## src/rtl/demux_1to2_buf_if.sv

```systemverilog
// Handshake bundle for demux_1to2_buf: one source stream and two destination streams.
// Counter outputs exist only when DEMUX_COUNT_EN is defined.
interface demux_1to2_buf_if #(
  parameter int WIDTH   = 32,
  parameter int COUNT_W = 16
);
  logic             in_valid;
  logic             in_ready;
  logic [WIDTH-1:0] in_data;
  logic             sel;
  logic             out0_valid;
  logic             out0_ready;
  logic [WIDTH-1:0] out0_data;
  logic             out1_valid;
  logic             out1_ready;
  logic [WIDTH-1:0] out1_data;
`ifdef DEMUX_COUNT_EN
  logic [COUNT_W-1:0] out0_count;
  logic [COUNT_W-1:0] out1_count;
`endif

  // Demux side: consumes the source stream, produces both destination streams.
  modport slave (
    input  in_valid, in_data, sel, out0_ready, out1_ready,
    output in_ready, out0_valid, out0_data, out1_valid, out1_data
`ifdef DEMUX_COUNT_EN
    , output out0_count, out1_count
`endif
  );

  modport master (
    output in_valid, in_data, sel, out0_ready, out1_ready,
    input  in_ready, out0_valid, out0_data, out1_valid, out1_data
`ifdef DEMUX_COUNT_EN
    , input out0_count, out1_count
`endif
  );
endinterface

```

## src/rtl/demux_1to2_buf.sv

```systemverilog
// Registered 1:2 demux with a one-entry holding slot per output; a stalled output only blocks
// offers aimed at it. Define DEMUX_COUNT_EN to add per-output wrapping transfer counters.
module demux_1to2_buf #(
  parameter int WIDTH   = 32,
  parameter int COUNT_W = 16
) (
  input logic             clk,
  input logic             reset,
  demux_1to2_buf_if.slave bus
);

  typedef enum logic [0:0] {
    SLOT_EMPTY = 1'b0,
    SLOT_FULL  = 1'b1
  } slot_state_t;

  slot_state_t      slot0_state_r, slot0_state_s;
  slot_state_t      slot1_state_r, slot1_state_s;
  logic [WIDTH-1:0] slot0_data_r;
  logic [WIDTH-1:0] slot1_data_r;
  logic             in_ready_s;
  logic             load0_s, load1_s;
  logic             drain0_s, drain1_s;

  // Handshake decode: readiness depends only on the slot the source is addressing.
  always_comb begin
    in_ready_s = 1'b0;
    load0_s    = 1'b0;
    load1_s    = 1'b0;
    drain0_s   = (slot0_state_r == SLOT_FULL) && bus.out0_ready;
    drain1_s   = (slot1_state_r == SLOT_FULL) && bus.out1_ready;
    if (bus.sel) begin
      in_ready_s = (slot1_state_r == SLOT_EMPTY) || bus.out1_ready;
      load1_s    = bus.in_valid && in_ready_s;
    end else begin
      in_ready_s = (slot0_state_r == SLOT_EMPTY) || bus.out0_ready;
      load0_s    = bus.in_valid && in_ready_s;
    end
  end

  // Slot next-state: a load always wins, so drain+load in one cycle stays FULL.
  always_comb begin
    slot0_state_s = slot0_state_r;
    slot1_state_s = slot1_state_r;
    case (slot0_state_r)
      SLOT_EMPTY: if (load0_s) slot0_state_s = SLOT_FULL; else slot0_state_s = SLOT_EMPTY;
      SLOT_FULL:  if (drain0_s && !load0_s) slot0_state_s = SLOT_EMPTY; else slot0_state_s = SLOT_FULL;
      default:    slot0_state_s = SLOT_EMPTY;
    endcase
    case (slot1_state_r)
      SLOT_EMPTY: if (load1_s) slot1_state_s = SLOT_FULL; else slot1_state_s = SLOT_EMPTY;
      SLOT_FULL:  if (drain1_s && !load1_s) slot1_state_s = SLOT_EMPTY; else slot1_state_s = SLOT_FULL;
      default:    slot1_state_s = SLOT_EMPTY;
    endcase
  end

  // Slot state registers.
  always_ff @(posedge clk or posedge reset) begin
    if (reset) begin
      slot0_state_r <= SLOT_EMPTY;
      slot1_state_r <= SLOT_EMPTY;
    end else begin
      slot0_state_r <= slot0_state_s;
      slot1_state_r <= slot1_state_s;
    end
  end

  // Slot data: written only on load and deliberately left in place after a drain.
  always_ff @(posedge clk or posedge reset) begin
    if (reset) begin
      slot0_data_r <= {WIDTH{1'b0}};
      slot1_data_r <= {WIDTH{1'b0}};
    end else begin
      if (load0_s) slot0_data_r <= bus.in_data;
      else         slot0_data_r <= slot0_data_r;
      if (load1_s) slot1_data_r <= bus.in_data;
      else         slot1_data_r <= slot1_data_r;
    end
  end

  assign bus.in_ready   = in_ready_s;
  assign bus.out0_valid = (slot0_state_r == SLOT_FULL);
  assign bus.out0_data  = slot0_data_r;
  assign bus.out1_valid = (slot1_state_r == SLOT_FULL);
  assign bus.out1_data  = slot1_data_r;

`ifdef DEMUX_COUNT_EN
  logic [COUNT_W-1:0] out0_count_r;
  logic [COUNT_W-1:0] out1_count_r;

  // Completed-transfer counters; wrap silently at the top of their range.
  always_ff @(posedge clk or posedge reset) begin
    if (reset) begin
      out0_count_r <= {COUNT_W{1'b0}};
      out1_count_r <= {COUNT_W{1'b0}};
    end else begin
      if (drain0_s) out0_count_r <= out0_count_r + COUNT_W'(1'b1);
      else          out0_count_r <= out0_count_r;
      if (drain1_s) out1_count_r <= out1_count_r + COUNT_W'(1'b1);
      else          out1_count_r <= out1_count_r;
    end
  end

  assign bus.out0_count = out0_count_r;
  assign bus.out1_count = out1_count_r;
`endif

endmodule

```

## src/flat_wrapper.sv

```systemverilog
// flat-port wrapper written by rule: the top's interface ports become plain ports
module demux_1to2_buf_flat 
#(
  parameter int WIDTH   = 32,
  parameter int COUNT_W = 16
)
  (clk, reset, bus_in_valid, bus_in_data, bus_sel, bus_out0_ready, bus_out1_ready, bus_in_ready, bus_out0_valid, bus_out0_data, bus_out1_valid, bus_out1_data);
  demux_1to2_buf_if #(.WIDTH(WIDTH), .COUNT_W(COUNT_W)) bus_i ();
  input logic clk;
  input logic reset;
  input wire logic [$bits(bus_i.in_valid)-1:0] bus_in_valid;
  input wire logic [$bits(bus_i.in_data)-1:0] bus_in_data;
  input wire logic [$bits(bus_i.sel)-1:0] bus_sel;
  input wire logic [$bits(bus_i.out0_ready)-1:0] bus_out0_ready;
  input wire logic [$bits(bus_i.out1_ready)-1:0] bus_out1_ready;
  output wire logic [$bits(bus_i.in_ready)-1:0] bus_in_ready;
  output wire logic [$bits(bus_i.out0_valid)-1:0] bus_out0_valid;
  output wire logic [$bits(bus_i.out0_data)-1:0] bus_out0_data;
  output wire logic [$bits(bus_i.out1_valid)-1:0] bus_out1_valid;
  output wire logic [$bits(bus_i.out1_data)-1:0] bus_out1_data;
  assign bus_i.in_valid = bus_in_valid;
  assign bus_i.in_data = bus_in_data;
  assign bus_i.sel = bus_sel;
  assign bus_i.out0_ready = bus_out0_ready;
  assign bus_i.out1_ready = bus_out1_ready;
  assign bus_in_ready = bus_i.in_ready;
  assign bus_out0_valid = bus_i.out0_valid;
  assign bus_out0_data = bus_i.out0_data;
  assign bus_out1_valid = bus_i.out1_valid;
  assign bus_out1_data = bus_i.out1_data;
  demux_1to2_buf #(.WIDTH(WIDTH), .COUNT_W(COUNT_W)) u_core (.clk(clk), .reset(reset), .bus(bus_i));
endmodule
```

## config.mk

```make
export PLATFORM = asap7
export DESIGN_NAME = demux_1to2_buf_flat
export DESIGN_NICKNAME = d
export VERILOG_FILES = /design/src/rtl/demux_1to2_buf_if.sv /design/src/rtl/demux_1to2_buf.sv /design/src/flat_wrapper.sv
export SDC_FILE = /design/constraint.sdc
export NUM_CORES = 1
export LEC_CHECK = 0
export BUFFER_PORTS_ARGS = -buffer_cell BUFx4_ASAP7_75t_R
export CORE_MARGIN = 1
export CORE_UTILIZATION = 47
export CORNER = TC
export CTS_CLUSTER_DIAMETER = 8
export DETAILED_ROUTE_END_ITERATION = 8
export MAX_ROUTING_LAYER = M5
export PLACE_DENSITY = 0.75
export SYNTH_ARGS = -nofsm -noshare
export SYNTH_HDL_FRONTEND = slang
export SYNTH_SLANG_ARGS = --single-unit
```

## constraint.sdc

```tcl
# times in ps, capacitances in fF
create_clock -name clk -period 479 [get_ports clk]
set_input_delay 47.9 -clock clk [delete_from_list [all_inputs] [get_ports clk]]
set_output_delay 47.9 -clock clk [all_outputs]
set_load 0.5 [all_outputs]
```

==> results of run 1 <==
-- sequential cells by signal, summed over array words and instances, names as in the netlist --
register / cells
u_core.bus.out0_data: 32
u_core.bus.out1_data: 32
u_core.bus.out0_valid: 1
u_core.bus.out1_valid: 1
-- logic make-up after synthesis --
group | after synthesis | synth area share, %
buffers and inverters | 88 | 11.0
AOI/OAI and AO/OA | 69 | 16.3
and+or+nand+nor | 68 | 14.8
DFF | 66 | 57.8
other | 1 | 0.101
-- per-layer routing --
layer / vias to the layer above / wire length (um) / GRT usage [%]
M1: 1194 / - / -
M2: 1695 / 337 / 19.2
M3: 232 / 429 / 16.0
M4: 72 / 95 / 3.55
M5: 0 / 66 / 4.62
M6: 0 / 0 / -
M7: - / 0 / -
-- cell type report --
class                      instances  area share [%]
inverter                          69            5.18
tap                               70            3.45
multi-input combinational        137            22.8
clock inverter                     3           0.395
sequential                        66            42.3
clock buffer                      13            2.22
tie                               66            4.88
timing repair buffer             110            18.8
-- worst max-delay path by stage --
stage	startpoint	to	cells past startpoint
floorplan	reset	u_core.bus.out0_data[0]$_DFFE_PP0P_	1
global placement	bus_sel	u_core.bus.out1_data[24]$_DFFE_PP0P_	4
detailed placement	bus_sel	u_core.bus.out1_data[25]$_DFFE_PP0P_	4
CTS	u_core.bus.out0_valid$_DFF_PP0_	bus_in_ready	3
global route	u_core.bus.out0_valid$_DFF_PP0_	bus_in_ready	3
finish	u_core.bus.out0_valid$_DFF_PP0_	bus_in_ready	3
-- Yosys cell counts, types with 2 or more instances --
cell and n:
OA21x2 64, DFFASRHQNx1 66, BUFx2 12, OA211x2 2
BUFx3 3, INVx1 68, BUFx6f 4, AO21x1 2
NOR2x1 2, OR4x1 32, OR2x2 32
-- critical path, stage by stage, from the launching register on --
cell and delay [ps]:
DFFASRHQNx1 74, NOR2x1 49, AOI21x1 21, BUFx4 30
-- stage by stage --
step                      power (uW)  instances
after detailed placement         334        515
after global routing             451        534
after CTS                        438        531
after floorplan                  271        357
after global placement           333        515
final                            436        534
-- report_power, final --
part | total (uW) | internal, uW | leakage, uW | switching (uW)
logic | 143 | 89.5 | 0.0279 | 53.1
registers | 187 | 179 | 0.0124 | 7.98
clock network | 107 | 47.8 | 0.00179 | 59.0
==> out/results.txt, run 1 <==
Status: finished, final reports clean
Peak supply drop: 0.00198 V
Total wire length: 929 um
Required time of the critical path: 431 ps
Register area: 25.0 um2
CTS root buffer: BUFx2
Worst reg2reg path startpoint: u_core.bus.out1_valid$_DFF_PP0_
Type of the worst setup path: reg2out
TritonCTS clock tree: done
Drt initial violations: 67
# setup viols final: 0
Synth cell types: 16
Worst-path maximum fanout: 12
# DRC: 0
Yosys top cell area share: 57.8%
Slew headroom: 28.3%
Finished Cell Area: 59.1 um2
Final min period: 286 ps
Hold path cells: 2
Hold buffers post-CTS: 0
Die height: 11.6 um
Fmax: 3500 MHz
Worst R2R Setup Slack: 196 ps
Most common cell after layout, fill and taps aside: BUFx4
Worst Hold Launch: bus_in_data[11]
Min-Delay Path Class: in2reg
Synth Cell Area: 43.3 um2
Top Ports: 105
Critical path launch point type: flip-flop
Fraction of layout cells with a size suffix above 1: 48.9%
Final hold slack: 8.05 ps
Clock slew at reported path FFs: 34 ps
Number of vias per cell: 5.98
Post-synth top area cell: DFFASRHQNx1
Full die area: 135 um2
Top cells by area, synth: DFFASRHQNx1 58%, OA21x2 15%, OR4x1 7.5%
Post-placement cell area: 57.4 um2
Worst slack at placement: 173 ps
I/O Buffers: 104
CP Data Arrival Time: 238 ps
Routed length per instance: 1.74 um
Clock Tree Buf Depth: 2
Final ANT Viol Nets: 0
# diodes: 0
Initial Util: 47.9%
Fin util: 65.5%
# Post-CTS Setup Buffers: 0
Yosys reg bits: 66
Sequential share of the synthesized area: 57.8%
Synth async-reset ratio: 100%
Most frequent cells in the layout: 104 x BUFx4, 67 x INVx1, 66 x DFFASRHQNx1, 66 x TIEHIx1, 64 x OA21x2
Remaining Overflow, GRT: 0
Reg2Reg Depth: 3
Prevailing post-synth register cell: DFFASRHQNx1
Chip Width: 11.6 um
Number of cell rows: 35
Nets@finish: 497
Final setup TNS: 0 ps
Max_cap viols: 0
Multi-input logic area: 13.5 um2
Leak: 0.0421 uW
PwrDens: 7380 nW/um2
Via Count: 3193
Skew-Pair Late Insertion Delay: 64 ps
Post-DP HPWL: 675 um
Hold endpoint: u_core.bus.out1_data[11]$_DFFE_PP0P_
RSZ-0062 raised after global routing: no
Reg2reg end: u_core.bus.out1_data[25]$_DFFE_PP0P_
First-pass GRT wire length: 1510 um
Post-Synthesis Cells: 292
Tot GR Track Use: 11.4%
Syn Area/Cell: 0.148 um2
Filler cell count: 508
# clock sinks: 66
Max Slew Vio Count: 0
Final GP Congestion: 0.625
Core Area: 90.3 um2
Pre-Repair DR Iteration Count: 4
Vias in the first global route: 3124
Syn. warnings: 1
Final worst-path cycle share: 59.7%
Cts bufs inserted: 9
Largest net degree at the start of global routing: 41
Final WS setup: 193 ps
CTS H-tree lvls: 3
Number of gates resized after cts: 0
Worst Max-Slew Pin Slew: 229 ps
CP endpoint kind: primary output
Area Overhead vs Synth: 36.5%
Hold Fails Final Rpt: 0
Clk_skew: 5.65 ps
Power figures use the tool's default switching activity.
==> inputs of run 2 (changes only) <==
--- a/config.mk
+++ b/config.mk
@@ -12,7 +12,7 @@
 export CTS_CLUSTER_DIAMETER = 8
 export DETAILED_ROUTE_END_ITERATION = 8
 export MAX_ROUTING_LAYER = M5
-export PLACE_DENSITY = 0.75
+export PLACE_DENSITY = 0.77
 export SYNTH_ARGS = -nofsm -noshare
 export SYNTH_HDL_FRONTEND = slang
 export SYNTH_SLANG_ARGS = --single-unit
==> constraint.sdc (replaced) <==
# times in ps, capacitances in fF
create_clock -name clk -period 240 [get_ports clk]
set_input_delay 24 -clock clk [delete_from_list [all_inputs] [get_ports clk]]
set_output_delay 24 -clock clk [all_outputs]
set_load 0.5 [all_outputs]
==> out/results.txt, run 2 (synthesis results as in run 1) <==
Status: finished, final reports clean
Routed length per instance: 1.71 um
Non-filler cells, final: 610
Final ANT Viol Nets: 0
Clock slew at reported path FFs: 32 ps
Skew-Pair Late Insertion Delay: 63 ps
# clock sinks: 66
DRT M2 WL: 350 um
CTS root buffer: BUFx2
Tot GR Track Use: 12.1%
Final GP Congestion: 0.576
Remaining Overflow, GRT: 0
Clock Tree Buf Depth: 2
Most frequent cells in the layout: 103 x BUFx4, 79 x BUFx2, 67 x INVx1, 66 x DFFASRHQNx1, 66 x TIEHIx1
M4 WL post-DR: 100 um
Critical-path top delay cell: DFFASRHQNx1
# setup viols final: 0
Total wire length: 1040 um
Final worst-path cycle share: 98.2%
Required time of the critical path: 216 ps
First-pass GRT wire length: 1590 um
PwrDens: 14000 nW/um2
# diodes: 0
Max_cap viols: 0
Cts bufs inserted: 9
TritonCTS clock tree: done
Fmax: 4250 MHz
Number of cell rows: 35
CP Data Arrival Time: 212 ps
Critical path launch point type: flip-flop
Finished Cell Area: 65.2 um2
Placed instance count: 521
Final min period: 236 ps
CTS H-tree lvls: 3
# DRC: 0
Slew headroom: 65.3%
Worst reg2reg path startpoint: u_core.bus.out1_valid$_DFF_PP0_
Clk_skew: 4.92 ps
Min-Delay Path Class: in2reg
Top Ports: 105
Post-DP HPWL: 700 um
Pre-Repair DR Iteration Count: 4
Initial Util: 47.9%
Max Slew Vio Count: 0
Worst-path maximum fanout: 3
Die height: 11.6 um
RSZ-0062 raised after global routing: yes
Vias in the first global route: 3297
Final setup TNS: 0 ps
Fraction of layout cells with a size suffix above 1: 56.1%
Most common cell after layout, fill and taps aside: BUFx4
Worst slack at placement: 20.1 ps
CP endpoint kind: primary output
Hold Fails Final Rpt: 0
Drt initial violations: 78
Type of the worst setup path: reg2out
Chip Width: 11.6 um
Leak: 0.0486 uW
Worst-path cell chain: NOR2x1 -> AND2x2 -> AOI21x1 -> BUFx4f
Nets@finish: 573
Worst Hold Launch: bus_in_valid
Peak supply drop: 0.00436 V
Full die area: 135 um2
Crit path from: u_core.bus.out1_valid$_DFF_PP0_
Final WS setup: 4.43 ps
I/O Buffers: 104
Worst Max-Slew Pin Slew: 111 ps
Core Area: 90.3 um2
Post-placement cell area: 58.1 um2
Area Overhead vs Synth: 50.6%
Via Count: 3527
WL M3: 529 um
Largest net degree at the start of global routing: 47
Number of vias per cell: 5.78
CP max stage delay: 70 ps
run 2: changes by cell type in the layout (fill, tap and decap cells not counted), moves of 2 or more:
cell / delta
BUFx2: +66
BUFx10: +2
INVx3: -2
BUFx6f: +2
BUFx3: +7
run 2: area by class of cell:
type	count	area [um2]
timing repair buffer	186	17.0
inverter	69	3.06
sequential	66	25.0
multi-input combinational	137	13.5
clock buffer	14	1.52
tap	70	2.04
fill	446	25.1
tie	66	2.89
clock inverter	2	0.175
run 2: per-stage QoR:
stage	util [%]	power (uW)	hold WS, ps
finish	72.2	912	6.90
global route	72.2	942	0.859
CTS	69.8	907	0.315
detailed placement	64.3	672	55.1
global placement	64.3	669	54.2
floorplan	-	542	31.9
run 2: what timing repair did:
| action | CTS | global route |
|---|---|---|
| setup buffers | 4 | 0 |
| hold buffers | 40 | 29 |
| pin swaps | 2 | 2 |
| hold endpoints to repair | 54 | 29 |
| endpoints found under the setup margin | 1 | 6 |
| gates resized for setup | 2 | 1 |
run 2: report_power, final:
| group | total, uW | leakage, uW | internal, uW | switching [uW] |
|---|---|---|---|---|
| clock | 228 | 0.00205 | 111 | 116 |
| combinational | 312 | 0.0342 | 197 | 114 |
| sequential | 373 | 0.0124 | 357 | 15.8 |
run 2: routing by layer:
metal	vias to the layer above	track usage [%]	share of wire, %
M1	1346	-	-
M2	1848	20.0	34
M3	253	18.5	51
M4	80	2.78	9.6
M5	0	4.71	5.9
M6	0	-	0
M7	-	-	0
run 2: worst max-delay path, delay by kind of cell (launching register included):
kind,cells,cell delay [ps]
flops,1,70
buf+inv,1,19
simple gates,2,45
compound gates,1,15
run 2: final timing paths:
check | slack, ps | cells past startpoint | to
worst max-delay path | 4 | 4 | bus_in_ready
min in group asynchronous | 14 | 4 | u_core.bus.out0_data[19]$_DFFE_PP0P_
worst min-delay path | 7 | 3 | u_core.bus.out0_valid$_DFF_PP0_
worst max register to register | 9 | 5 | u_core.bus.out1_data[31]$_DFFE_PP0P_
worst min register to register | 70 | 2 | u_core.bus.out0_data[23]$_DFFE_PP0P_
max in group asynchronous | 126 | 5 | u_core.bus.out1_data[24]$_DFFE_PP0P_
==> inputs of run 3 (changes only) <==
--- a/config.mk
+++ b/config.mk
@@ -5,14 +5,18 @@
 export SDC_FILE = /design/constraint.sdc
 export NUM_CORES = 1
 export LEC_CHECK = 0
+export ABC_AREA = 1
 export BUFFER_PORTS_ARGS = -buffer_cell BUFx4_ASAP7_75t_R
+export CELL_PAD_IN_SITES_DETAIL_PLACEMENT = 1
+export CELL_PAD_IN_SITES_GLOBAL_PLACEMENT = 1
 export CORE_MARGIN = 1
-export CORE_UTILIZATION = 47
+export CORE_UTILIZATION = 38
 export CORNER = TC
 export CTS_CLUSTER_DIAMETER = 8
 export DETAILED_ROUTE_END_ITERATION = 8
 export MAX_ROUTING_LAYER = M5
-export PLACE_DENSITY = 0.77
+export PLACE_DENSITY_LB_ADDON = 0.1
+export SETUP_SLACK_MARGIN = 5.0
 export SYNTH_ARGS = -nofsm -noshare
 export SYNTH_HDL_FRONTEND = slang
 export SYNTH_SLANG_ARGS = --single-unit
==> out/results.txt, run 3 <==
Clock slew at reported path FFs: 21 ps
Prevailing post-synth register cell: DFFASRHQNx1
Fraction of layout cells with a size suffix above 1: 31.3%
Skew-Pair Late Insertion Delay: 61 ps
Syn. warnings: 1
Synth Cell Area: 51.7 um2
TritonCTS clock tree: done
Worst reg2reg path startpoint: u_core.bus.out0_valid$_DFF_PP0_
CP endpoint kind: primary output
Type of the worst setup path: reg2out
Int Power: 599 uW
Fmax: 4400 MHz
M4 WL post-DR: 95 um
Max Slew Vio Count: 0
Syn Area/Cell: 0.144 um2
Most frequent cells in the layout: 113 x BUFx4, 99 x INVx1, 67 x OAI21x1, 66 x DFFASRHQNx1, 66 x TIEHIx1
Core Area: 132 um2
Leak: 0.0467 uW
Commonest cells post-synth: 100 x INVx1, 67 x OAI21x1, 66 x DFFASRHQNx1, 33 x AOI21x1
Worst-path maximum fanout: 3
Initial Util: 39.3%
Final WS setup: 12.7 ps
Synth async-reset ratio: 100%
Reg2reg end: u_core.bus.out0_data[12]$_DFFE_PP0P_
Nets@finish: 611
CTS H-tree lvls: 3
Pre-Repair DR Iteration Count: 3
Slew headroom: 53.2%
DRT M2 WL: 470 um
Count leader, synth: INVx1
Max_cap viols: 0
Clk_skew: 2.65 ps
Final setup TNS: 0 ps
Placed instance count: 602
Worst Max-Slew Pin Slew: 150 ps
Largest net degree at the start of global routing: 67
Final worst-path cycle share: 94.7%
Via Count: 3870
Clock Tree Buf Depth: 2
Final min period: 227 ps
Net Switching: 294 uW
CTS root buffer: BUFx4
Critical path launch point type: flip-flop
Reg power frac: 40.0%
Synth cell types: 16
Required time of the critical path: 216 ps
WL M3: 595 um
Post-Synthesis Cells: 360
Final ANT Viol Nets: 0
RSZ-0062 raised after global routing: yes
Clock power frac: 23.0%
Hold endpoint: u_core.bus.out1_data[26]$_DFFE_PP0P_
Total wire length: 1220 um
# clock sinks: 66
Chip Width: 13.7 um
First-pass GRT wire length: 1970 um
CP Data Arrival Time: 203 ps
Post-synth top area cell: DFFASRHQNx1
Min-Delay Path Class: in2reg
Comb pwr share: 37.0%
Hold path cells: 4
I/O Buffers: 104
Number of vias per cell: 5.86
Full die area: 187 um2
Die height: 13.7 um
Status: finished, final reports clean
Top cells by area, synth: DFFASRHQNx1 48%, OAI21x1 15%, NOR3x1 9.9%
Sw Share: 32.9%
Drt initial violations: 69
# DRC: 0
PwrDens: 12400 nW/um2
Sequential share of the synthesized area: 48.4%
Peak supply drop: 0.00355 V
Worst R2R Setup Slack: 18 ps
Top Ports: 105
# setup viols final: 0
Cts bufs inserted: 9
Tot GR Track Use: 11.2%
Most common cell after layout, fill and taps aside: BUFx4
Remaining Overflow, GRT: 0
Reg2Reg Depth: 5
Worst slack at placement: 22.7 ps
Final GP Congestion: 0.558
# diodes: 0
Worst Hold Launch: bus_in_data[26]
Post-DP HPWL: 836 um
Vias in the first global route: 3989
Area Overhead vs Synth: 39.4%
Yosys top cell area share: 48.4%
Number of cell rows: 42
Routed length per instance: 1.85 um
Hold Fails Final Rpt: 0
Yosys reg bits: 66
Non-filler cells, final: 660
run 3: cell count changes after synthesis, sizes merged, moves of 30 or more:
cell / previous run / this run
OAI21: 0 / 67
OA21: 64 / 0
INV: 69 / 103
AOI21: 1 / 33
NOR3: 0 / 32
OR2: 32 / 0
OR4: 32 / 0
NOR2: 2 / 32
run 3: critical path, stage by stage (launching register included):
cell	delay, ps
DFFASRHQNx1	65
OAI21x1	27
BUFx6f	24
NAND2x2	8
BUFx4f	16
run 3: per-stage QoR:
stage | hold WS, ps | utilization [%] | area (um2) | total power, uW
floorplan | 20.8 | - | 54.5 | 545
CTS | 1.31 | 54.6 | 71.9 | 900
global placement | 45.2 | 51.0 | 67.1 | 679
finish | 4.24 | 54.7 | 72.0 | 893
global route | 0.128 | 54.7 | 72.0 | 929
detailed placement | 45.4 | 51.0 | 67.1 | 682
run 3: routing by layer:
metal	GRT usage (%)	share of wire, %
M7	-	0
M3	16.9	49
M2	19.2	38
M4	2.31	7.8
M6	-	0
M5	3.82	5.1
run 3: logic make-up (layout without fill, tap and decap cells):
| logic type | Yosys count | count (layout) | synth area share [%] |
|---|---|---|---|
| compound gates | 101 | 101 | 22.8 |
| buf+inv | 126 | 277 | 12.9 |
| flops | 66 | 66 | 48.4 |
| other cells | 1 | 66 | 0.0846 |
| simple gates | 66 | 66 | 15.8 |
run 3: repair_timing:
item	CTS	global route
setup buffers	4	1
resized for setup	8	2
setup endpoints to repair	1	16
hold buffers	37	1
cloned	1	0
hold endpoints to repair	68	1
pin swaps	2	1
run 3: layout make-up:
type                       instances  area [um2]
inverter                         103        4.59
multi-input combinational        167        20.0
tie                               66        2.89
tap                               84        2.45
clock buffer                      14        1.39
timing repair buffer             160        15.7
fill                             944        59.6
sequential                        66        25.0
run 3: worst max path at each step:
stage	slack, ps	cells after the start	endpoint	startpoint
6_report	13	4	bus_in_ready	u_core.bus.out1_valid$_DFF_PP0_
2_1_floorplan	36	4	u_core.bus.out1_data[0]$_DFFE_PP0P_	u_core.bus.out1_valid$_DFF_PP0_
4_1_cts	3	5	u_core.bus.out0_data[12]$_DFFE_PP0P_	u_core.bus.out0_valid$_DFF_PP0_
3_5_place_dp	23	4	bus_in_ready	u_core.bus.out1_valid$_DFF_PP0_
5_1_grt	4	4	bus_in_ready	u_core.bus.out0_valid$_DFF_PP0_
3_3_place_gp	28	4	bus_in_ready	u_core.bus.out1_valid$_DFF_PP0_
run 3: power by group through the flow:
stage	registers [uW]	logic, uW	clock network [uW]
after CTS	357	334	209
after global routing	359	351	218
after floorplan	364	182	0
final	357	331	205
after global placement	364	314	0
after detailed placement	365	317	0
